==> config.mk <==
export PLATFORM = asap7
export DESIGN_NAME = store_data_packer
export DESIGN_NICKNAME = d
export VERILOG_FILES = /design/src/rtl/mem_pkg.sv /design/src/rtl/store_lane_pack.sv /design/src/rtl/store_data_packer.sv
export SDC_FILE = /design/constraint.sdc
export NUM_CORES = 1
export LEC_CHECK = 0
export BUFFER_PORTS_ARGS = -buffer_cell BUFx4_ASAP7_75t_R
export CAP_MARGIN = 15
export CORE_ASPECT_RATIO = 1.5
export CORE_MARGIN = 2.5
export CORE_UTILIZATION = 52
export CORNER = TC
export CTS_CLUSTER_DIAMETER = 30
export DETAILED_ROUTE_END_ITERATION = 6
export PLACE_DENSITY = 0.79
export RECOVER_POWER = 100
export SYNTH_ARGS = -nofsm -noshare
export SYNTH_HDL_FRONTEND = slang
export SYNTH_SLANG_ARGS = --single-unit
==> constraint.sdc <==
# times in ps, capacitances in fF
create_clock -name clk -period 266 [get_ports clk]
set_input_delay 53.2 -clock clk [delete_from_list [all_inputs] [get_ports clk]]
set_output_delay 53.2 -clock clk [all_outputs]
set_load 2 [all_outputs]
==> src/rtl/mem_pkg.sv <==
// rtl/mem_pkg.sv - shared store size codes, FSM encoding and address helper
package mem_pkg;

    localparam logic [1:0] SIZE_B   = 2'b00;
    localparam logic [1:0] SIZE_H   = 2'b01;
    localparam logic [1:0] SIZE_W   = 2'b10;
    localparam logic [1:0] SIZE_BAD = 2'b11;

    typedef enum logic [1:0] {
        ST_IDLE  = 2'b00,
        ST_BUSY  = 2'b01,
        ST_FAULT = 2'b10
    } store_state_e;

    function automatic logic [31:0] word_align(input logic [31:0] addr);
        return {addr[31:2], 2'b00};
    endfunction

endpackage

==> src/rtl/store_lane_pack.sv <==
// rtl/store_lane_pack.sv - combinational lane replication, byte enables and alignment check
module store_lane_pack
    import mem_pkg::*;
(
    input  logic [1:0]  size,
    input  logic [1:0]  addr,
    input  logic [31:0] data,
    output logic [31:0] wdata,
    output logic [3:0]  be,
    output logic        fault
);

    always_comb begin
        wdata = '0;
        be    = '0;
        fault = 1'b0;
        unique case (size)
            SIZE_B: begin
                wdata = {4{data[7:0]}};
                be    = 4'b0001 << addr;
            end
            SIZE_H: begin
                wdata = {2{data[15:0]}};
                be    = addr[1] ? 4'b1100 : 4'b0011;
                fault = addr[0];
            end
            SIZE_W: begin
                wdata = data;
                be    = 4'b1111;
                fault = (addr != 2'b00);
            end
            default: fault = 1'b1;
        endcase
    end

endmodule

==> src/rtl/store_data_packer.sv <==
// rtl/store_data_packer.sv - MEM-stage store formatter running one req/ack write to data memory
module store_data_packer
    import mem_pkg::*;
#(
    parameter int TIMEOUT_CYC = 16
) (
    input  logic        clk,
    input  logic        rst,
    input  logic        st_valid,
    input  logic [1:0]  st_size,
    input  logic [31:0] st_addr,
    input  logic [31:0] st_data,
    output logic        st_ready,
    output logic        mem_req,
    output logic [31:0] mem_addr,
    output logic [31:0] mem_wdata,
    output logic [3:0]  mem_be,
    input  logic        mem_ack,
    output logic        st_done,
    output logic        misalign_exc,
    output logic        bus_err
);

    localparam int             CW       = $clog2(TIMEOUT_CYC + 1);
    localparam logic [CW-1:0]  CNT_LAST = CW'(TIMEOUT_CYC - 1);

    store_state_e state_q, state_d;
    logic [CW-1:0] cnt_q, cnt_d;
    logic          mem_req_q, mem_req_d;
    logic [31:0]   mem_addr_q, mem_addr_d;
    logic [31:0]   mem_wdata_q, mem_wdata_d;
    logic [3:0]    mem_be_q, mem_be_d;
    logic          st_done_q, st_done_d;
    logic          misalign_q, misalign_d;
    logic          bus_err_q, bus_err_d;

    logic [31:0] lane_wdata;
    logic [3:0]  lane_be;
    logic        lane_fault;
    logic        accept;
    logic        cnt_last;

    store_lane_pack u_lane_pack (
        .size  (st_size),
        .addr  (st_addr[1:0]),
        .data  (st_data),
        .wdata (lane_wdata),
        .be    (lane_be),
        .fault (lane_fault)
    );

    assign accept   = st_valid && (state_q == ST_IDLE);
    assign cnt_last = (cnt_q == CNT_LAST);

    always_ff @(posedge clk or posedge rst) begin
        if (rst) begin
            state_q <= ST_IDLE;
        end else begin
            state_q <= state_d;
        end
    end

    always_comb begin
        state_d = state_q;
        unique case (state_q)
            ST_IDLE:  if (st_valid) state_d = lane_fault ? ST_FAULT : ST_BUSY;
            ST_BUSY:  if (mem_ack || cnt_last) state_d = ST_IDLE;
            ST_FAULT: state_d = ST_IDLE;
            default:  state_d = ST_IDLE;
        endcase
    end

    // Ack is tested before the timeout so a late ack on the last cycle still completes the write.
    always_comb begin
        cnt_d       = cnt_q;
        mem_req_d   = mem_req_q;
        mem_addr_d  = mem_addr_q;
        mem_wdata_d = mem_wdata_q;
        mem_be_d    = mem_be_q;
        st_done_d   = 1'b0;
        misalign_d  = 1'b0;
        bus_err_d   = 1'b0;
        if (accept) begin
            if (lane_fault) begin
                misalign_d = 1'b1;
            end else begin
                mem_req_d   = 1'b1;
                mem_addr_d  = word_align(st_addr);
                mem_wdata_d = lane_wdata;
                mem_be_d    = lane_be;
                cnt_d       = '0;
            end
        end
        if (state_q == ST_BUSY) begin
            if (mem_ack) begin
                mem_req_d = 1'b0;
                st_done_d = 1'b1;
            end else if (cnt_last) begin
                mem_req_d = 1'b0;
                bus_err_d = 1'b1;
            end else begin
                cnt_d = cnt_q + 1'b1;
            end
        end
    end

    always_ff @(posedge clk or posedge rst) begin
        if (rst) begin
            cnt_q       <= '0;
            mem_req_q   <= 1'b0;
            mem_addr_q  <= '0;
            mem_wdata_q <= '0;
            mem_be_q    <= '0;
            st_done_q   <= 1'b0;
            misalign_q  <= 1'b0;
            bus_err_q   <= 1'b0;
        end else begin
            cnt_q       <= cnt_d;
            mem_req_q   <= mem_req_d;
            mem_addr_q  <= mem_addr_d;
            mem_wdata_q <= mem_wdata_d;
            mem_be_q    <= mem_be_d;
            st_done_q   <= st_done_d;
            misalign_q  <= misalign_d;
            bus_err_q   <= bus_err_d;
        end
    end

    assign st_ready     = (state_q == ST_IDLE);
    assign mem_req      = mem_req_q;
    assign mem_addr     = mem_addr_q;
    assign mem_wdata    = mem_wdata_q;
    assign mem_be       = mem_be_q;
    assign st_done      = st_done_q;
    assign misalign_exc = misalign_q;
    assign bus_err      = bus_err_q;

endmodule

==> asap7_excerpts/config.mk <==
# Some lines of asap7/config.mk
# The design's config.mk overrides what is set with ?=.
export DONT_USE_CELLS          = *x1p*_ASAP7* *xp*_ASAP7*
export DONT_USE_CELLS          += SDF* ICG*
export PLACE_DENSITY ?= 0.60
export MIN_ROUTING_LAYER       ?= M2
export MIN_CLK_ROUTING_LAYER   ?= M4
export MAX_ROUTING_LAYER       ?= M7
==> asap7_excerpts/tech.lef <==
# Some lines of asap7/lef/asap7_tech_1x_201209.lef
LAYER M2
  TYPE ROUTING ;
  DIRECTION HORIZONTAL ;
  WIDTH 0.018 ;
  PITCH 0.045 0.036 ;
END M2
LAYER M3
  TYPE ROUTING ;
  DIRECTION VERTICAL ;
  PITCH 0.036 ;
  WIDTH 0.018 ;
END M3
LAYER M4
  TYPE ROUTING ;
  DIRECTION HORIZONTAL ;
  PITCH 0.048 ;
  WIDTH 0.024 ;
END M4
LAYER M5
  TYPE ROUTING ;
  DIRECTION VERTICAL ;
  PITCH 0.048 ;
  WIDTH 0.024 ;
END M5
LAYER M6
  TYPE ROUTING ;
  DIRECTION HORIZONTAL ;
  PITCH 0.064 ;
  WIDTH 0.032 ;
END M6
LAYER M7
  TYPE ROUTING ;
  DIRECTION VERTICAL ;
  PITCH 0.064 ;
  WIDTH 0.032 ;
  TYPE ROUTING ;
  DIRECTION VERTICAL ;
END M7
# Some lines of asap7/lef/asap7sc7p5t_28_R_1x_220121a.lef
SITE asap7sc7p5t
  CLASS CORE ;
  SIZE 0.054 BY 0.270 ;
END asap7sc7p5t
==> asap7_excerpts/setRC.tcl <==
# Some lines of asap7/setRC.tcl
# Resistance in kohm and capacitance in fF, per um of wire. Final timing uses extracted values instead.
set_layer_rc -layer M2 -resistance 4.62311E-02 -capacitance 1.84542E-01
set_layer_rc -layer M3 -resistance 3.63251E-02 -capacitance 1.53955E-01
set_layer_rc -layer M4 -resistance 2.03083E-02 -capacitance 1.89434E-01
set_layer_rc -layer M5 -resistance 1.93005E-02 -capacitance 1.71593E-01
set_layer_rc -layer M6 -resistance 1.18619E-02 -capacitance 1.76146E-01
set_layer_rc -layer M7 -resistance 1.25311E-02 -capacitance 1.47030E-01
set_wire_rc -signal -resistance 3.23151E-02 -capacitance 1.73323E-01
set_wire_rc -clock -resistance 5.13971E-02 -capacitance 1.44549E-01
==> asap7_excerpts/cells.lib <==
/* An excerpt, not the whole library; the values are those that the flow read. Cells: for some kinds
   of gate, the type with the most instances after synthesis of run 1. Some cells of the worst setup
   path after layout of run 1 are included. Delay tables are given for some arcs of that path.
   Further tables are examples, with their first few index points only. All files have the units and
   conditions of the first. Everything else is left out. */
/* asap7/lib/NLDM/asap7sc7p5t_INVBUF_RVT_TT_nldm_220122.lib.gz */
library (asap7sc7p5t_INVBUF_RVT_TT_nldm_211120) {
  delay_model : table_lookup;
  capacitive_load_unit (1,ff);
  leakage_power_unit : "1pW";
  time_unit : "1ps";
  voltage_unit : "1V";
  nom_temperature : 25;
  nom_voltage : 0.7;
  operating_conditions (PVT_0P7V_25C) {
    process : 1;
    temperature : 25;
    voltage : 0.7;
  }
  lu_table_template (delay_template_7x7_x1) {
    variable_1 : input_net_transition;
    variable_2 : total_output_net_capacitance;
  }
  cell (BUFx4f_ASAP7_75t_R) {
    area : 0.11664;
    pin (Y) {
      direction : output;
      function : "A";
      max_capacitance : 184.32;
      timing () {
        related_pin : "A";
        timing_sense : positive_unate;
        timing_type : combinational;
        cell_fall (delay_template_7x7_x1) {
          index_1 ("5, 10, 20, 40, 80, 160, 320");
          index_2 ("2.88, 5.76, 11.52, 23.04, 46.08, 92.16, 184.32");
          values ( \
            "17.5583, 20.5875, 25.786, 35.4786, 54.4053, 92.0389, 167.31", \
            "19.3682, 22.2991, 27.5197, 37.2111, 56.1482, 93.8248, 169.025", \
            "22.941, 25.9408, 31.1485, 40.7929, 59.7147, 97.3682, 172.606", \
            "29.1482, 32.2832, 37.5894, 47.3104, 66.2207, 103.872, 179.093", \
            "37.6572, 41.0096, 46.4767, 56.3074, 75.2479, 112.885, 188.077", \
            "49.3272, 53.0293, 58.8719, 68.9032, 87.8997, 125.603, 200.791", \
            "65.1714, 69.4228, 75.8664, 86.4103, 105.288, 142.726, 217.684" \
          );
        }
      }
    }
    pin (A) {
      direction : input;
      capacitance : 1.00419;
      rise_capacitance : 1.00419;
      fall_capacitance : 1.00375;
    }
  }
  cell (INVx1_ASAP7_75t_R) {
    area : 0.04374;
    leakage_power () {
      value : 51.1588;
    }
    pin (Y) {
      direction : output;
      function : "!A";
      max_capacitance : 46.08;
    }
    pin (A) {
      direction : input;
      capacitance : 0.619928;
      rise_capacitance : 0.619928;
      fall_capacitance : 0.619647;
    }
  }
}
/* asap7/lib/NLDM/asap7sc7p5t_OA_RVT_TT_nldm_211120.lib.gz */
library (asap7sc7p5t_OA_RVT_TT_nldm_211120) {
  power_lut_template (power_template_7x7_x1) {
    variable_1 : input_transition_time;
    variable_2 : total_output_net_capacitance;
  }
  cell (OA21x2_ASAP7_75t_R) {
    area : 0.10206;
    leakage_power () {
      value : 177.822;
    }
    pin (Y) {
      direction : output;
      function : "(A1 * B) + (A2 * B)";
      max_capacitance : 92.16;
      internal_power () {
        related_pin : "B";
        when : "(!A1 * A2)";
        rise_power (power_template_7x7_x1) {
          index_1 ("5, 10, 20");
          index_2 ("1.44, 2.88");
          values ( \
            "0.171632, 0.179926", \
            "0.167973, 0.176017", \
            "0.163838, 0.167562" \
          );
        }
      }
    }
    pin (A1) {
      direction : input;
      capacitance : 0.554684;
      rise_capacitance : 0.547145;
      fall_capacitance : 0.554684;
    }
    pin (A2) {
      direction : input;
      capacitance : 0.584891;
      rise_capacitance : 0.583924;
      fall_capacitance : 0.584891;
    }
    pin (B) {
      direction : input;
      capacitance : 0.572654;
      rise_capacitance : 0.572654;
      fall_capacitance : 0.565111;
    }
  }
}
/* asap7/lib/NLDM/asap7sc7p5t_SEQ_RVT_TT_nldm_220123.lib */
library (asap7sc7p5t_SEQ_RVT_TT_nldm_220123) {
  lu_table_template (delay_template_7x7) {
    variable_1 : input_net_transition;
    variable_2 : total_output_net_capacitance;
  }
  power_lut_template (passive_power_template_7x1) {
    variable_1 : input_transition_time;
  }
  cell (DFFASRHQNx1_ASAP7_75t_R) {
    area : 0.37908;
    leakage_power () {
      value : 288.555;
    }
    pin (QN) {
      direction : output;
      function : "IQN";
      max_capacitance : 46.08;
      timing () {
        related_pin : "CLK";
        timing_sense : non_unate;
        timing_type : rising_edge;
        cell_fall (delay_template_7x7) {
          index_1 ("5, 10, 20, 40, 80, 160, 320");
          index_2 ("0.72, 1.44, 2.88, 5.76, 11.52, 23.04, 46.08");
          values ( \
            "52.3163, 58.133, 67.2161, 80.6453, 102.26, 141.037, 216.121", \
            "54.0278, 59.8579, 68.9454, 82.3745, 103.994, 142.767, 217.848", \
            "57.3852, 63.2169, 72.3062, 85.7377, 107.359, 146.133, 221.215", \
            "63.0432, 68.8819, 77.9739, 91.4094, 113.046, 151.79, 226.828", \
            "71.2421, 77.1001, 86.1947, 99.6339, 121.274, 160.028, 235.072", \
            "82.509, 88.3227, 97.4044, 110.844, 132.466, 171.227, 246.26", \
            "97.6352, 103.419, 112.47, 125.896, 147.549, 186.348, 261.403" \
          );
        }
      }
    }
    pin (CLK) {
      direction : input;
      capacitance : 0.462899;
      rise_capacitance : 0.462899;
      fall_capacitance : 0.461096;
      internal_power () {
        when : "(!D * !RESETN * !SETN * !QN)";
        rise_power (passive_power_template_7x1) {
          index_1 ("5, 10");
          values ( \
            "0.267014, 0.264108" \
          );
        }
      }
    }
    pin (D) {
      direction : input;
      capacitance : 0.561679;
      rise_capacitance : 0.561679;
      fall_capacitance : 0.558755;
    }
    pin (RESETN) {
      direction : input;
      capacitance : 0.73979;
      rise_capacitance : 0.73979;
      fall_capacitance : 0.737324;
    }
    pin (SETN) {
      direction : input;
      capacitance : 1.07945;
      rise_capacitance : 1.07724;
      fall_capacitance : 1.07945;
    }
    ff (IQN,IQNN) {
      clear : "!SETN";
      clocked_on : "CLK";
      next_state : "!D";
      preset : "!RESETN";
    }
  }
}
/* asap7/lib/NLDM/asap7sc7p5t_SIMPLE_RVT_TT_nldm_211120.lib.gz */
library (asap7sc7p5t_SIMPLE_RVT_TT_nldm_211120) {
  lu_table_template (delay_template_7x7_x1) {
    variable_1 : input_net_transition;
    variable_2 : total_output_net_capacitance;
  }
  cell (AND2x2_ASAP7_75t_R) {
    area : 0.08748;
    pin (Y) {
      direction : output;
      function : "(A * B)";
      max_capacitance : 92.16;
      timing () {
        related_pin : "A";
        timing_sense : positive_unate;
        timing_type : combinational;
        cell_fall (delay_template_7x7_x1) {
          index_1 ("5, 10, 20, 40, 80, 160, 320");
          index_2 ("1.44, 2.88, 5.76, 11.52, 23.04, 46.08, 92.16");
          values ( \
            "19.9919, 23.1239, 28.4419, 38.1415, 57.0317, 94.551, 169.473", \
            "21.725, 24.9537, 30.1952, 40.002, 58.8645, 96.4032, 171.287", \
            "25.4196, 28.5315, 33.8085, 43.554, 62.4467, 99.9708, 174.893", \
            "32.0602, 35.2617, 40.5906, 50.3558, 69.2527, 106.786, 181.715", \
            "42.0096, 45.4473, 51.0381, 60.9304, 79.8153, 117.313, 192.227", \
            "56.0245, 59.8294, 65.762, 75.786, 94.7709, 132.358, 207.182", \
            "75.3548, 79.7091, 86.2756, 96.7841, 115.751, 153.2, 228.1" \
          );
        }
      }
    }
    pin (A) {
      direction : input;
      capacitance : 0.483326;
      rise_capacitance : 0.483326;
      fall_capacitance : 0.470103;
    }
    pin (B) {
      direction : input;
      capacitance : 0.526322;
      rise_capacitance : 0.526025;
      fall_capacitance : 0.526322;
    }
  }
  cell (OR2x2_ASAP7_75t_R) {
    area : 0.08748;
    leakage_power () {
      value : 150.186;
    }
    pin (Y) {
      direction : output;
      function : "(A) + (B)";
      max_capacitance : 92.16;
    }
    pin (A) {
      direction : input;
      capacitance : 0.506717;
      rise_capacitance : 0.495458;
      fall_capacitance : 0.506717;
    }
    pin (B) {
      direction : input;
      capacitance : 0.520764;
      rise_capacitance : 0.520764;
      fall_capacitance : 0.519559;
    }
  }
}
### Use of the excerpt's cells after synthesis of run 1

Cells by type
* INVx1: count 78, total area 3.412 µm²
* DFFASRHQNx1: count 77, total area 29.189 µm²
* OA21x2: count 57, total area 5.817 µm²
* OR2x2: count 33, total area 2.887 µm²
* AND2x2: count 11, total area 0.962 µm²
* other types (22): count 110, total area 11.839 µm²
* all cells: count 366, total area 54.106 µm²

### Worst setup path after layout of run 1, arc by arc

Extracted parasitics: loads include the wires, and delays are computed at the effective capacitance, not at the whole load.

* path type: register to output
* clock arrival at the launching flip-flop: 63.2 ps

Arc by arc
* DFFASRHQNx1: timing arc CLK->QN, edge in and out rise->fall, input wire delay 0.0 ps, slew at the input 24.7 ps, load 4.40 fF, cell delay 80.5 ps
* AND2x2: timing arc A->Y, edge in and out fall->fall, input wire delay 0.4 ps, slew at the input 50.4 ps, load 1.89 fF, cell delay 35.6 ps
* BUFx4f: timing arc A->Y, edge in and out fall->fall, input wire delay 0.3 ps, slew at the input 12.9 ps, load 2.43 fF, cell delay 19.9 ps

* arrival: 200.1 ps
* required time: 212.8 ps
* slack: 12.7 ps

==> results of run 1 <==
-- cells by family (layout without fill, tap and decap cells) --
kind of cell	Yosys count	in the layout	synth area share [%]
AO/OA/AOI/OAI	115	115	23.79
XOR/XNOR	1	1	0.2964
buffers and inverters	99	251	9.701
flip-flops	77	77	53.95
other	2	79	0.1617
AND/OR/NAND/NOR	72	72	12.10
-- report_power, final --
part           switching (mW)  internal [mW]
Clock                   0.123         0.0856
Sequential             0.0367          0.449
Combinational           0.236          0.294
Total                   0.395          0.829
-- final cells by class --
class                           count  area (µm²)  share of cell area (%)
Multi-Input combinational cell    188       19.58                   25.82
Sequential cell                    77       29.19                   38.49
Tie cell                           79       3.455                   4.556
Tap cell                           90       2.624                   3.460
Timing Repair Buffer              158       16.04                   21.15
Clock buffer                       10       1.123                   1.480
Inverter                           78       3.412                   4.498
Clock inverter                      5      0.4228                  0.5575
-- repair_timing --
action	CTS	global route
resized for setup	0	1
gates cloned	0	0
setup buffers	1	2
pin swaps	0	1
setup endpoints to repair	1	1
-- layer usage --
| metal | routed length (µm) | vias to the layer above | share of wire (%) | track usage (%) |
|---|---|---|---|---|
| M7 | 0 | - | 0 | 0 |
| M6 | 0 | 0 | 0 | 0 |
| M5 | 116 | 0 | 8.0 | 3.671 |
| M4 | 229 | 91 | 16 | 5.090 |
| M3 | 673 | 298 | 46 | 14.58 |
| M2 | 431 | 2215 | 30 | 13.50 |
| M1 | - | 1565 | - | - |
-- sequential cells by signal (all words and copies together), names as in the netlist --
name / flops
mem_addr: 30
st_done: 1
mem_be: 4
mem_wdata: 32
state_q: 2
cnt_q: 5
bus_err: 1
misalign_exc: 1
mem_req: 1
-- worst paths after layout --
| kind | startpoint | endpoint | slack [ps] | cells past startpoint |
|---|---|---|---|---|
| max | state_q[0] | st_ready | 13 | 2 |
| min | mem_ack | st_done | 13 | 2 |
| max reg2reg | state_q[0] | mem_wdata[16] | 13 | 5 |
| min reg2reg | cnt_q[3] | cnt_q[3] | 68 | 1 |
| max in group asynchronous | rst | mem_wdata[31] | 160 | 3 |
| min in group asynchronous | rst | mem_addr[24] | 46 | 3 |
-- layout by cell type, fill, tap and decap left out --
master / netlist / routed
AND2x2_ASAP7_75t_R: 11 / 11
AND3x1_ASAP7_75t_R: 10 / 10
AND4x1_ASAP7_75t_R: 2 / 2
AO21x1_ASAP7_75t_R: 16 / 16
AO21x2_ASAP7_75t_R: 6 / 6
AO221x1_ASAP7_75t_R: 24 / 24
AO222x2_ASAP7_75t_R: 2 / 2
AO32x1_ASAP7_75t_R: 2 / 2
AOI21x1_ASAP7_75t_R: 5 / 5
AOI22x1_ASAP7_75t_R: 1 / 1
BUFx10_ASAP7_75t_R: 0 / 1
BUFx2_ASAP7_75t_R: 12 / 5
BUFx3_ASAP7_75t_R: 6 / 9
BUFx4_ASAP7_75t_R: 0 / 148
BUFx4f_ASAP7_75t_R: 0 / 1
BUFx6f_ASAP7_75t_R: 3 / 4
DFFASRHQNx1_ASAP7_75t_R: 77 / 77
INVx1_ASAP7_75t_R: 78 / 78
INVx3_ASAP7_75t_R: 0 / 2
INVx4_ASAP7_75t_R: 0 / 2
INVx5_ASAP7_75t_R: 0 / 1
NAND2x1_ASAP7_75t_R: 7 / 7
NAND3x2_ASAP7_75t_R: 1 / 1
NOR2x1_ASAP7_75t_R: 3 / 3
OA211x2_ASAP7_75t_R: 1 / 1
OA21x2_ASAP7_75t_R: 57 / 57
OAI21x1_ASAP7_75t_R: 1 / 1
OR2x2_ASAP7_75t_R: 33 / 33
OR3x1_ASAP7_75t_R: 4 / 4
OR4x1_ASAP7_75t_R: 1 / 1
TIEHIx1_ASAP7_75t_R: 1 / 77
TIELOx1_ASAP7_75t_R: 1 / 2
XNOR2x2_ASAP7_75t_R: 1 / 1
-- worst max-delay path: stages, from the launching register on --
cell	delay, ps
DFFASRHQNx1_ASAP7_75t_R	80
AND2x2_ASAP7_75t_R	36
BUFx4f_ASAP7_75t_R	20
==> results by stage, run 1 <==
Outcome:
- The run finished with clean final reports.

Clock network:
- Buffers inserted during clock tree synthesis total 9.
- In this run, post-CTS hold repair placed 0 buffers.
- The clock sink total is 77.
- The clock transition at the registers of the reported paths is 25 ps.
- TritonCTS built the clock tree.
- The H-tree depth reported by CTS is 3.
- The clock passes through at most 2 buffers.
- The cell at the root of the clock tree is BUFx4_ASAP7_75t_R.
- The clock latency on the worst-skew pair is between 60 and 70 ps.

STA:
- Setup repair after global routing left no endpoint under its margin.
- The worst hold margin is ~13 ps.
- Counting I/O delays and the setup requirement, the final critical path takes around 250 ps.
- The share of the cycle needed by the critical path after routing is between 90 and 100%.
- The final clock skew is 3.928 ps.
- Setup violations remaining at the end of the flow were counted as 0.
- The final count of pins violating max slew is 0.
- For the pin with the worst max-slew slack, the measured transition is about 210 ps.
- The peak clock frequency supported by timing is between 3 and 4 GHz.
- Headroom to the max-slew limit came out at 35.74%.
- The final worst setup slack is 12.70 ps.
- The final number of hold-violating endpoints is 0.
- In the final timing run, aggregate negative setup slack is 0 ps.

Global route:
- Global routing used ~7.5% of the available tracks.
- The first global-routing pass estimated approximately 2.2 mm of wire.
- The via count of the first global-routing pass was ~4000.
- The pin count of the biggest net entering global routing is 46.
- Summed over all layers, the global routing overflow is 0.

Place:
- Detailed placement ended at an HPWL of approximately 1.2 mm.
- Timing analysis after detailed placement gives a worst setup slack of a little under 6 ps.
- The congestion estimate from routability-driven global placement came to between 0.5 and 0.6.
- The number of buffer cells added on primary ports is between 100 and 150.
- The total placed instance area is roughly 74 µm².
- The number of cells in the design after placement is 667.

Cells and area:
- The fraction of final layout cells with drive strength greater than 1 is 47.90%.
- The fraction of the core area covered by cells at the end of the flow is ~76%.
- The repair_antennas step left the layout with diodes totalling 0.
- The non-filler instance count after layout is just under 700.
- Fill cells in the final layout number roughly 550.
- After routing the design area is 75.85 µm².
- The area added between synthesis and finish is 40.18%.
- For this run, the post-layout net count is 661.

Floorplan:
- In this run the core area contains 45 standard-cell rows.
- The floorplan die height is roughly 17 µm.
- Measured along the x axis, the die boundary spans roughly 13 µm.
- Once the floorplan was initialized, standard cells occupied 53.90% of the core.
- The I/O pin total is 143.
- The overall die area is 233.1 µm².
- The area inside the core boundary is roughly 100 µm².

Drt:
- After detailed routing, the average wire length per cell comes to approximately 2.1 µm.
- The detailed-route DRC error count is 0.
- Summed over all layers, the routed wires come to ~1.5 mm.
- In the routed layout, each cell is associated on average with a via count of just over 6.
- The number of detailed-route iterations in the first pass is 4.
- The detail route stage leaves a number of antenna-violating nets equal to 0.
- The violation count after the first detailed-route iteration is slightly below 200.
- The number of vias in the routed layout is between 4000 and 5000.

Synth:
- Sequential elements use between 50 and 60% of the synthesized area.
- The cell area that synthesis handed to floorplanning was around 54 µm².
- After synthesis, the cell types taking the most area are DFFASRHQNx1_ASAP7_75t_R 54%, OA21x2_ASAP7_75t_R 11%, AO221x1_ASAP7_75t_R 6.5%.
- The commonest cells after synthesis are 78 x INVx1_ASAP7_75t_R, 77 x DFFASRHQNx1_ASAP7_75t_R, 57 x OA21x2_ASAP7_75t_R.
- In the synthesized netlist the dominant register cell turns out to be DFFASRHQNx1_ASAP7_75t_R.
- After synthesis the netlist holds a flip-flop and latch count of 77.
- The top-area cell type share of the netlist area is 53.95%.
- The share of flip-flops with an asynchronous set or reset is 100.0%.
- The largest area contributor in the netlist is DFFASRHQNx1_ASAP7_75t_R.
- The average footprint of a synthesized cell is around 0.15 µm².
- Yosys instantiated no cell more often than INVx1_ASAP7_75t_R.
- The cell count after synthesis is 366.
- The count of different cell masters after synthesis is 27.
- The count of yosys warnings during synthesis is 1.

Worst hold path:
- The min-delay analysis places its worst path in the category in -> reg.

Worst setup path:
- The required time at the worst-slack endpoint is 213 ps.
- The startpoint-to-endpoint class of the critical path is reg -> out.
- The startpoint class of the critical path is a flip-flop.
- The endpoint class of the critical path is an output pin.
- In this run the worst path has a maximum fanout of 4.
- The data arrival at the endpoint of the critical path is between 200 and 250 ps.

Power:
- The post-route total power is approximately 1.2 mW.
- The power density of the placed cells is 16130 mW/mm².
- The worst voltage drop across the vdd grid is between 4000 and 5000 µV.
- For this design the static power due to leakage is between 50 and 60 nW.

Run:
- The number of maximum-capacitance constraint violations is 0.
Note: power is estimated with default switching activity, not from simulation.
==> run 2, diff against run 1 <==
--- a/config.mk
+++ b/config.mk
@@ -14,7 +14,7 @@
 export CTS_CLUSTER_DIAMETER = 30
 export DETAILED_ROUTE_END_ITERATION = 6
 export PLACE_DENSITY = 0.79
-export RECOVER_POWER = 100
+export RECOVER_POWER = 25
 export SYNTH_ARGS = -nofsm -noshare
 export SYNTH_HDL_FRONTEND = slang
 export SYNTH_SLANG_ARGS = --single-unit
==> results by stage, run 2 (synthesis gave the netlist of run 1 again) <==
Global route:
- The routing layer with the top usage in global route is M3 (unchanged).
- The routing usage on M4 is 5.090% (unchanged).
- The M2 track demand over resource is 13.50% (unchanged).
- The global router's overall resource usage is 7.476% (unchanged).
- The via count of the first global-routing pass is 4044 (unchanged).
- The first-pass GRT wire length is 2.178 mm (unchanged).
- The pin count of the biggest net entering global routing was 46 (unchanged).
- The M3 usage is 14.58% (unchanged).
- The total congestion overflow after global routing came to 0 (unchanged).

Clock network:
- The TritonCTS clock tree is done (unchanged).
- The H-tree depth reported by CTS is 3 (unchanged).
- The clock transition at the registers of the reported paths is 25 ps (about the same).
- The clock sink total was 77 (unchanged).
- The cell at the root of the clock tree is BUFx4_ASAP7_75t_R (unchanged).
- The clock latency on the worst-skew pair is 63 ps (about the same).
- The clock buffer count from CTS came to 9 (unchanged).
- The maximum root-to-sink buffer count came to 2 (unchanged).
- The cts-stage hold buffer count is 0 (unchanged).

Worst setup path:
- Cell chain of the critical path: AND2x2 -> BUFx4f (unchanged).
- The delay of the slowest cell on the worst path is 80 ps (about the same).
- The startpoint-to-endpoint class of the critical path is reg -> out (unchanged).
- The startpoint of the worst-slack reg-to-reg timing path was state_q[0] (unchanged).
- The start point of the critical path is state_q[0] (unchanged).
- The required time at the worst-slack endpoint came to 213 ps (about the same).
- The maximum fanout encountered on the critical timing path came to 4 (unchanged).
- The data arrival at the endpoint of the critical path is 200 ps (about the same).
- The startpoint class of the critical path is a flip-flop (unchanged).
- The worst-path cell with the longest stage delay is DFFASRHQNx1_ASAP7_75t_R (unchanged).
- The endpoint class of the critical path is an output pin (unchanged).

Floorplan:
- The area inside the core boundary is 100.4 µm² (unchanged).
- The I/O pin total is 143 (unchanged).
- The floorplan die height came to 17.49 µm (unchanged).
- The site row count came to 45 (unchanged).
- The overall die area was 233.1 µm² (unchanged).
- The overall die width is 13.33 µm (unchanged).
- The initial core utilization is 53.90% (unchanged).

STA:
- The worst slew slack as a fraction of its limit came to 35.74% (about the same).
- The count of endpoints failing setup in the final report came to 0 (unchanged).
- The time the worst path needs with I/O delays and setup is 253.6 ps (was 253.3 ps).
- The worst hold margin was 13.01 ps (about the same).
- Unrepaired setup endpoints after global routing: no (unchanged).
- The final count of pins violating max slew is 0 (unchanged).
- The transition time at the pin with the least slew margin is 205.6 ps (about the same).
- The final number of hold-violating endpoints is 0 (unchanged).
- The peak clock frequency supported by timing is 3.943 GHz (was 3.948 GHz).
- The final clock skew is 3.929 ps (was 3.928 ps).
- The share of the cycle needed by the critical path after routing is 95.35% (was 95.22%).
- The total negative slack is 0 ps (unchanged).

Drt:
- The number of detailed-route iterations in the first pass is 4 (unchanged).
- The violation count after the first detailed-route iteration is 193 (unchanged).
- The routed wire length came to 1.451 mm (was 1.452 mm).
- The post-route antenna net violation count is 0 (unchanged).
- The number of vias per cell is 6.088 (was 6.086).
- The detailed-route DRC error count is 0 (unchanged).
- The number of vias in the routed layout is 4170 (was 4169).
- The detail-routed net length per standard cell came to 2.118 µm (was 2.120 µm).

Power:
- The leakage power is 56.66 nW (was 56.38 nW).
- The worst voltage drop across the vdd grid is 4190 µV (was 4188 µV).
- The power density of the placed cells is 16130 mW/mm² (about the same).

Place:
- The final estimated routing congestion in global placement is 0.5521 (unchanged).
- The HPWL after detailed placement came to 1.176 mm (unchanged).
- The number of buffer cells added on primary ports is 140 (unchanged).
- The total placed instance area came to 74.17 µm² (unchanged).

Cells and area:
- The net count reported at finish was 661 (unchanged).
- The fraction of the core area covered by cells at the end of the flow is 75.66% (was 75.56%).
- The total area of sequential cells is 29.19 µm² (unchanged).
- Commonest cells after routing, fill and taps aside: 148 x BUFx4_ASAP7_75t_R, 78 x INVx1_ASAP7_75t_R, 77 x DFFASRHQNx1_ASAP7_75t_R, 77 x TIEHIx1_ASAP7_75t_R, 57 x OA21x2_ASAP7_75t_R (unchanged).
- The cell area after layout is 75.95 µm² (was 75.85 µm²).
- The area added between synthesis and finish is 40.37% (was 40.18%).
- The flip-flop count of the largest register after layout was 32 (unchanged).
- The number of antenna repair diodes is 0 (unchanged).
- The most common cell after layout, fill and taps aside is BUFx4_ASAP7_75t_R (unchanged).
- The total of fill cells in the finished design came to 550 (was 551).
- The fraction of final layout cells with drive strength greater than 1 is 47.90% (unchanged).
- The area used by multi-input combinational logic is 19.58 µm² (unchanged).

Run:
- The number of maximum-capacitance constraint violations is 0 (unchanged).

Outcome:
- Status: complete, no violations (unchanged).

Worst hold path:
- The worst min-delay path startpoint is mem_ack (unchanged).
- The type of the most critical hold path is in -> reg (unchanged).
==> run 2: critical path, delay by kind of cell (launching register included) <==
family / cells / cell delay, ps
buf+inv: 1 / 20
flops: 1 / 80
simple gates: 1 / 36
==> run 2: metrics by stage <==
stage	instances	total power, mW	setup slack, ps
floorplan	443	0.7911	12.50
global placement	667	1.022	7.413
detailed placement	667	1.028	5.947
CTS	683	1.232	2.553
global route	685	1.269	4.010
finish	685	1.225	12.36
==> run 2: metal layers <==
layer	share of wire (%)	wire, µm	up-vias
M1	-	-	1565
M2	30	433	2220
M3	46	674	294
M4	16	227	91
M5	8.0	116	0
M6	0	0	0
M7	0	0	-
==> run 2: what timing repair did <==
| action | in CTS | in global routing |
|---|---|---|
| resized for setup | 0 | 1 |
| endpoints found under the hold margin | 0 | 0 |
| setup endpoints to repair | 1 | 1 |
| cloned | 0 | 0 |
| setup buffers | 1 | 2 |
| pin swaps | 0 | 1 |
==> run 2: area by class of cell <==
class / count / area share [%]
Sequential cell: 77 / 38.43
Multi-Input combinational cell: 188 / 25.78
Timing Repair Buffer: 158 / 21.25
Tie cell: 79 / 4.550
Inverter: 78 / 4.492
Tap cell: 90 / 3.456
Clock buffer: 10 / 1.478
Clock inverter: 5 / 0.5567
==> run 2: path summary, 6_finish.rpt <==
| kind | end | slack (ps) | depth (start not counted) |
|---|---|---|---|
| hold reg to reg | cnt_q[3] | 68 | 1 |
| max in group asynchronous | mem_wdata[31] | 160 | 3 |
| setup reg to reg | mem_addr[8] | 14 | 5 |
| min in group asynchronous | mem_addr[24] | 46 | 3 |
| setup / recovery | st_ready | 12 | 2 |
| hold / removal | st_done | 13 | 2 |
==> run 2: power by group <==
part | total [mW] | switching [mW] | internal [mW]
sequential | 0.486 | 0.0367 | 0.449
combinational | 0.531 | 0.236 | 0.295
clock | 0.208 | 0.123 | 0.0856
